### config.mk
export PLATFORM = asap7
export DESIGN_NAME = regfile_sb
export DESIGN_NICKNAME = d
export VERILOG_FILES = /design/src/rtl/regfile_sb.sv
export SDC_FILE = /design/constraint.sdc
export NUM_CORES = 2
export LEC_CHECK = 0
export BUFFER_PORTS_ARGS = -buffer_cell BUFx2_ASAP7_75t_R
export CAP_MARGIN = 20
export CELL_PAD_IN_SITES_DETAIL_PLACEMENT = 0
export CELL_PAD_IN_SITES_GLOBAL_PLACEMENT = 1
export CORE_MARGIN = 2
export CORE_UTILIZATION = 45
export CORNER = TC
export CTS_CLUSTER_SIZE = 14
export DETAILED_ROUTE_END_ITERATION = 8
export PLACE_DENSITY_LB_ADDON = 0.1
export SETUP_SLACK_MARGIN = 2.0
export SYNTH_ARGS = -nofsm -noshare
export SYNTH_HDL_FRONTEND = slang
export SYNTH_SLANG_ARGS = --single-unit
### constraint.sdc
# times in ps, capacitances in fF
create_clock -name clk -period 2700 [get_ports clk]
set_input_delay 0 -clock clk [delete_from_list [all_inputs] [get_ports clk]]
set_output_delay 0 -clock clk [all_outputs]
set_load 1 [all_outputs]
### src/rtl/regfile_sb.sv
// Two-writeback-port integer register file with per-register pending-write counters.
// Optional build macro REGFILE_BYPASS_EN: forward same-cycle writeback data/busy to the read ports.
module regfile_sb #(
  parameter int XLEN = 32,
  parameter int AW   = 5,
  parameter int CW   = 2
) (
  input  logic             clk,
  input  logic             rst,
  input  logic [AW-1:0]    rs1_addr,
  input  logic [AW-1:0]    rs2_addr,
  output logic [XLEN-1:0]  rs1_data,
  output logic [XLEN-1:0]  rs2_data,
  output logic             rs1_busy,
  output logic             rs2_busy,
  input  logic             iss_valid,
  input  logic [AW-1:0]    iss_rd,
  output logic             iss_ready,
  input  logic             wa_en,
  input  logic [AW-1:0]    wa_addr,
  input  logic [XLEN-1:0]  wa_data,
  input  logic             wl_en,
  input  logic [AW-1:0]    wl_addr,
  input  logic [XLEN-1:0]  wl_data,
  input  logic [2:0]       wl_funct3,
  output logic [2**AW-1:0] busy_vec,
  output logic             wl_err
);

  localparam int unsigned NREG = 2**AW;
  localparam logic [CW-1:0] CMAX = '1;

  logic [XLEN-1:0] mem     [NREG];
  logic [XLEN-1:0] mem_nxt [NREG];
  logic [CW-1:0]   cnt     [NREG];
  logic [CW-1:0]   cnt_nxt [NREG];
  logic [CW:0]     dec     [NREG];
  logic [CW:0]     sum     [NREG];
  logic            hit_a   [NREG];
  logic            hit_l   [NREG];
  logic            inc     [NREG];

  logic [XLEN-1:0] wl_ext;
  logic            wl_legal;
  logic            iss_acc;

  always_comb begin
    wl_ext   = wl_data;
    wl_legal = 1'b1;
    case (wl_funct3)
      3'b000:  wl_ext = {{(XLEN-8){wl_data[7]}}, wl_data[7:0]};
      3'b001:  wl_ext = {{(XLEN-16){wl_data[15]}}, wl_data[15:0]};
      3'b010:  wl_ext = wl_data;
      3'b100:  wl_ext = {{(XLEN-8){1'b0}}, wl_data[7:0]};
      3'b101:  wl_ext = {{(XLEN-16){1'b0}}, wl_data[15:0]};
      default: wl_legal = 1'b0;
    endcase
  end

  assign iss_ready = (iss_rd == '0) || (cnt[iss_rd] != CMAX);
  assign iss_acc   = iss_valid && iss_ready && (iss_rd != '0);

  // An accepted issue never pushes the counter past max, so only the floor needs clamping.
  always_comb begin
    for (int unsigned i = 0; i < NREG; i++) begin
      hit_a[i] = wa_en && (wa_addr == AW'(i));
      hit_l[i] = wl_en && (wl_addr == AW'(i));
      inc[i]   = iss_acc && (iss_rd == AW'(i));
      dec[i]   = {{CW{1'b0}}, hit_a[i]} + {{CW{1'b0}}, hit_l[i]};
      sum[i]   = {1'b0, cnt[i]} + {{CW{1'b0}}, inc[i]};
      cnt_nxt[i] = (sum[i] > dec[i]) ? CW'(sum[i] - dec[i]) : '0;
      mem_nxt[i] = mem[i];
      if (hit_l[i] && wl_legal)
        mem_nxt[i] = wl_ext;
      else if (hit_a[i])
        mem_nxt[i] = wa_data;
      if (i == 0) begin
        cnt_nxt[i] = '0;
        mem_nxt[i] = '0;
      end
    end
  end

  always_ff @(posedge clk or posedge rst) begin
    if (rst) begin
      for (int unsigned i = 0; i < NREG; i++) begin
        mem[i] <= '0;
        cnt[i] <= '0;
      end
      wl_err <= 1'b0;
    end else begin
      for (int unsigned i = 0; i < NREG; i++) begin
        mem[i] <= mem_nxt[i];
        cnt[i] <= cnt_nxt[i];
      end
      wl_err <= wl_en && !wl_legal;
    end
  end

  always_comb begin
    for (int unsigned i = 0; i < NREG; i++)
      busy_vec[i] = (cnt[i] != '0);
  end

`ifdef REGFILE_BYPASS_EN
  function automatic logic [XLEN-1:0] fwd(input logic [AW-1:0] a);
    if (a != '0 && wl_en && wl_legal && wl_addr == a)
      return wl_ext;
    else if (a != '0 && wa_en && wa_addr == a)
      return wa_data;
    else
      return mem[a];
  endfunction

  // Busy reflects this cycle's writebacks but not this cycle's issue.
  assign rs1_data = fwd(rs1_addr);
  assign rs2_data = fwd(rs2_addr);
  assign rs1_busy = ({1'b0, cnt[rs1_addr]} > dec[rs1_addr]);
  assign rs2_busy = ({1'b0, cnt[rs2_addr]} > dec[rs2_addr]);
`else
  assign rs1_data = mem[rs1_addr];
  assign rs2_data = mem[rs2_addr];
  assign rs1_busy = (cnt[rs1_addr] != '0);
  assign rs2_busy = (cnt[rs2_addr] != '0);
`endif

endmodule

### After elaboration in Yosys (flattened, before gate mapping)

Index checks and enable logic that the tools add are counted.

* flip-flop bits (word level): 1055
* input port bits: 97
* output and inout port bits: 100
* word-level logic and storage cells: 598

* add/sub/neg operators: 93
* $lt $le $gt $ge: 34
* equality and inequality tests: 98
* mux-type cells: 110
* bitwise operators: 3
* reductions and logical operators: 197

Operator list (number)
* $mux 32: 66
* $bmux 32 s5: 2
* $eq 5x5->1 const B: 48
* $pmux 32 s4: 1
* $reduce_bool 2->1: 64
* $logic_and 1x1->1: 127
* $eq 5x4->1 const B: 24
* $add 2x1->3: 31
* $gt 3x2->1: 31
* $mux 2: 37
* $add 1x1->2: 31
* $sub 2x2->2: 31
* $eq 5x3->1 const B: 12
* $bmux 2 s5: 3
* $eq 5x2->1 const B: 6
* $ge 6x6->1 const B: 3
* $not 5->6: 3
* $eq 5x1->1 const B: 3
* $eq 3x3->1 const B: 2
* $logic_not 5->1: 1
* $reduce_bool 5->1: 1
* $reduce_or 5->1: 1
* $eq 3x1->1 const B: 1
* $eq 3x2->1 const B: 1
* other kinds (5): 5

### Logic depth before layout (Yosys ltp)

* word-level depth: 12
* mapped depth: 13
* depth with buffers taken out: 11

### Least setup slack after synthesis

No wires, ideal clock.

* kind: reg2reg
* start: register cnt[10] (netlist name)
* end: register cnt[9] (netlist name)
* library setup time: 27.8 ps
* arrival: 401.6 ps
* data required time: 2672.2 ps
* setup slack: 2270.6 ps
* cell stages (with the launch flop): 11
* buffers on the path: 0
* period minus slack after synthesis: 429.4 ps
* cell sequence: DFFASRHQNx1 INVx1 OA211x2 OA33x2 AND2x2 AO211x2 OR3x1 AO21x1 FAx1 OR2x2 AOI221x1

RTL lines
* start: declaration: RTL line 35 `logic [CW-1:0] cnt [NREG];`
* start signal: indexed assignment: RTL line 94 `cnt[i] <= cnt_nxt[i];`

### Worst setup path in the final report

* start: input port rs1_addr[1]
* end: output port rs1_data[11]

* word-level cells in the longest chain between the ends: 4

RTL lines
* start: declaration: RTL line 10 `input logic [AW-1:0] rs1_addr,`
* $not 5->6 (implied by the code): RTL line 121 `assign rs1_data = mem[rs1_addr];`
* $bmux 32 s5: RTL line 121
* $mux 32 (implied by the code) (2 in series): RTL line 121
* end: declaration: RTL line 12 `output logic [XLEN-1:0] rs1_data,`

Every way passes these cells. The select of a mux whose other input is x is not followed.

==> results.sh <==
export IMPL_area_of_all_placed_cells_without_fillers_mm2=0.00123
export IMPL_fin_crit_ps=661
export IMPL_route_vias_total=107371
export IMPL_timing_critical_path_buf_inv=4
export IMPL_holdCritPathClass="primary input to flop"
export IMPL_fp_dieH_um=54.6
export IMPL_clock_path_buffers=3
export IMPL_synth_seq_area_share_pct=34.7
export IMPL_post_place_instance_area_mm2=0.00117
export IMPL_synthesis_yosys_warnings=1
export IMPL_routed_wire_length_per_instance_um=5.07
export IMPL_r2r_cells=10
export IMPL_tritoncts="built"
export IMPL_cts_hold_buf=253
export IMPL_path_delay_family="buffers and inverters"
export IMPL_clk_sink_count=1055
export IMPL_netlist_top_cells_count="OA211x2_ASAP7_75t_R, BUFx2_ASAP7_75t_R, DFFASRHQNx1_ASAP7_75t_R"
export IMPL_number_of_setup_buffers_added_after_cts=0
export IMPL_worstReg2RegEnd="cnt[21]"
export IMPL_finalWirelength_um=50100
export IMPL_critical_path_class="primary input to primary output"
export IMPL_worst_setup_path_end_kind="primary output"
export IMPL_finalNonFillerCells=9886
export IMPL_path_clk_slew_ps=16
export IMPL_synth_area_mm2=0.00115
export IMPL_whs_endpoint="mem[888]"
export IMPL_drc=0
export IMPL_antenna_cells_inserted=0
export IMPL_slowest_stage="BUFx10_ASAP7_75t_R"
export IMPL_timing_critical_path_arrival_ps=661
export IMPL_setup_viol_count_final=0
export IMPL_hold_path_startpoint="wa_data[24]"
export IMPL_violations="slew limit"
export IMPL_synth_top_cells_by_area="DFFASRHQNx1_ASAP7_75t_R, OA211x2_ASAP7_75t_R, AOI21x1_ASAP7_75t_R, NAND2x1_ASAP7_75t_R, BUFx2_ASAP7_75t_R"
export IMPL_syn_area_per_cell_um2=0.134
export IMPL_status="finished with violations"
export IMPL_path_cells="BUFx8 > BUFx10 > BUFx6f > AND2x2 > AO21x1 > AO222x2 > NAND2x1 > AOI21x1 > OR3x1 > OAI21x1 > BUFx2"
export IMPL_synthArstFlopShare_pct=100
export IMPL_critical_path_startpoint_type="primary input"
export IMPL_clock_buffers_created_by_tritoncts=85
export IMPL_critical_path_max_stage_delay_ps=78
export IMPL_detail_route_vias_per_cell=10.9
export IMPL_total_nets_final=9425
export IMPL_ys_types=47
export IMPL_max_slew_margin_pct=-5.76
export IMPL_most_instantiated_library_cell_after_synthesis="OA211x2_ASAP7_75t_R"
export IMPL_power_leakage_nw=857
export IMPL_hold_path_cell_count=4
export IMPL_irDropWorstVdd_v=0.000680
export IMPL_num_rows=186
export IMPL_dieArea_mm2=0.00298
export IMPL_track_usage_pct=19.2
export IMPL_grt_first_pass_wirelength_um=66100
export IMPL_crit_required_ps=2700
export IMPL_area_growth_pct=6.78
export IMPL_post_synthesis_register_bit_count=1055
export IMPL_max_cap_viol_count=0
export IMPL_place_port_buffers=195
export IMPL_die_x_um=54.6
export IMPL_setup_tns_ps=0
export IMPL_launch_instance_of_the_worst_register_to_register_path="cnt[12]"
export IMPL_r2r_setup_slack_ps=2206
export IMPL_finClkSkew_ps=10.9
export IMPL_clk_insertion_delay_late_ps=107
export IMPL_antenna_left=0
export IMPL_post_route_cells_drive_above_1_share_pct=33.7
export IMPL_period_share_pct=24.5
export IMPL_power_per_cell_area_mw_per_mm2=1580
export IMPL_drv_slew=57
export IMPL_fmax_ghz=1.51
export IMPL_grt_setup_unrepaired="false"
export IMPL_drt_pre_antenna_iters=6
export IMPL_grt_start_max_net_pins=118
export IMPL_io_pins=197
export IMPL_path_max_fanout=76
export IMPL_max_slew_worst_pin_slew_ps=338
export IMPL_report_final_hold_viol_count=0
export IMPL_core_area_mm2=0.00254
export IMPL_root_buffer="BUFx16f_ASAP7_75t_R"
export IMPL_grt_ovfl_total=0
export IMPL_detailedRoute_firstIterationViolations=3896
export IMPL_initial_core_util_pct=45.5
export IMPL_gp_congestion=0.614
export IMPL_synth_largest_type_area_fraction_pct=34.7
export IMPL_hpwlAfterDp_um=28200
export IMPL_cts_htree_levels=3
export IMPL_yosys_area_top_type="DFFASRHQNx1_ASAP7_75t_R"
export IMPL_synth_ff_type="DFFASRHQNx1_ASAP7_75t_R"
export IMPL_place_inst=9536
export IMPL_grt_pass1_vias=85483
export IMPL_syn_instance_count=8582
cells by family after synthesis:
| family | synth area share [%] |
|---|---|
| buffers and inverters | 8.19 |
| other | 0.00758 |
| adders and majority gates | 0.188 |
| and+or+nand+nor | 17.1 |
| DFF | 34.7 |
| xor gates and xnor gates | 0.778 |
| AOI/OAI and AO/OA | 39.1 |
layout make-up:
cell class	count	area (um^2)
sequential	1055	400
timing repair buffer	688	57.3
tie	1056	46.2
fill	13577	1310
multi-input combinational	6112	659
clock buffer	90	37.6
tap	560	16.3
inverter	320	14.4
clock inverter	5	0.933
power by group:
| group | switching (mW) | leakage [nW] | internal, mW |
|---|---|---|---|
| Combinational | 0.317 | 600 | 0.380 |
| Clock | 0.193 | 62.4 | 0.317 |
| Sequential | 0.125 | 195 | 0.618 |
| Total | 0.634 | 857 | 1.32 |
through the flow:
| step | hold WS (ps) | setup WS [ps] | total power, mW | utilization [%] |
|---|---|---|---|---|
| finish | 14.7 | 2039 | 1.95 | 48.5 |
| global placement | 24.1 | 2128 | 1.41 | 46.2 |
| detailed placement | 23.8 | 2123 | 1.42 | 46.3 |
| floorplan | 6.78 | 1222 | 1.33 | - |
| global route | 12.8 | 2087 | 1.99 | 48.5 |
| CTS | 0.164 | 2121 | 1.93 | 48.5 |
sequential cells by signal (all words and copies together), names as in the netlist:
name	cells
cnt	62
mem	992
wl_err	1
cell usage in the layout, fill, tap and decap left out, types with 5 or more instances in the layout:
cell	Yosys	layout
OA211x2_ASAP7_75t_R	1100	1100
DFFASRHQNx1_ASAP7_75t_R	1055	1055
TIEHIx1_ASAP7_75t_R	1	1055
NAND2x1_ASAP7_75t_R	1052	1052
AOI21x1_ASAP7_75t_R	825	825
AO21x1_ASAP7_75t_R	710	710
AND2x2_ASAP7_75t_R	525	525
BUFx2_ASAP7_75t_R	1076	441
AO221x1_ASAP7_75t_R	434	434
OA21x2_ASAP7_75t_R	319	319
INVx1_ASAP7_75t_R	319	308
NOR2x1_ASAP7_75t_R	266	266
AO222x2_ASAP7_75t_R	216	216
BUFx3_ASAP7_75t_R	7	203
OR3x1_ASAP7_75t_R	157	157
AND3x1_ASAP7_75t_R	85	85
OR2x2_ASAP7_75t_R	82	82
BUFx24_ASAP7_75t_R	0	81
OAI21x1_ASAP7_75t_R	71	71
XNOR2x2_ASAP7_75t_R	47	47
OAI22x1_ASAP7_75t_R	35	35
BUFx6f_ASAP7_75t_R	4	33
OR4x1_ASAP7_75t_R	19	19
AO22x1_ASAP7_75t_R	17	17
OA22x2_ASAP7_75t_R	17	17
AND4x1_ASAP7_75t_R	16	16
NOR3x1_ASAP7_75t_R	16	16
OA33x2_ASAP7_75t_R	15	15
AOI221x1_ASAP7_75t_R	15	15
AOI211x1_ASAP7_75t_R	14	14
AO32x1_ASAP7_75t_R	13	13
NAND3x1_ASAP7_75t_R	10	10
FAx1_ASAP7_75t_R	10	10
XOR2x2_ASAP7_75t_R	9	9
BUFx16f_ASAP7_75t_R	0	9
INVx4_ASAP7_75t_R	0	6
INVx2_ASAP7_75t_R	1	5
AO211x2_ASAP7_75t_R	5	5
BUFx10_ASAP7_75t_R	0	5
how the worst max path moves through the flow:
stage           startpoint            to  slack [ps]  cells after the start
2_1_floorplan          rst        cnt[0]        1222                      1
3_3_place_gp   rs2_addr[1]  rs2_data[16]        2128                     11
3_5_place_dp   rs2_addr[1]  rs2_data[16]        2123                     11
4_1_cts        rs2_addr[1]  rs2_data[16]        2121                     11
5_1_grt        rs1_addr[1]      rs1_busy        2087                     11
6_report       rs1_addr[1]  rs1_data[11]        2039                     11
per-layer routing:
layer  vias to the layer above  wire [um]  part of all wire (%)  GRT usage (%)
M7                           -         36                 0.072          0.118
M6                          12         73                  0.15         0.0639
M5                          68       2100                   4.2           4.63
M4                        1394       9200                    18           8.54
M3                       12872      23400                    47           38.2
M2                       61315      15200                    30           42.5
M1                       31710          -                     -              -
worst reg2reg max path: cells and delay by family (launching register included):
family	cells	stage delay, ps
AND/OR/NAND/NOR	5	189
AO/OA/AOI/OAI	4	140
flip-flops	1	86
adder cells (fa/ha/maj)	1	56
Note: power is estimated with default switching activity, not from simulation.
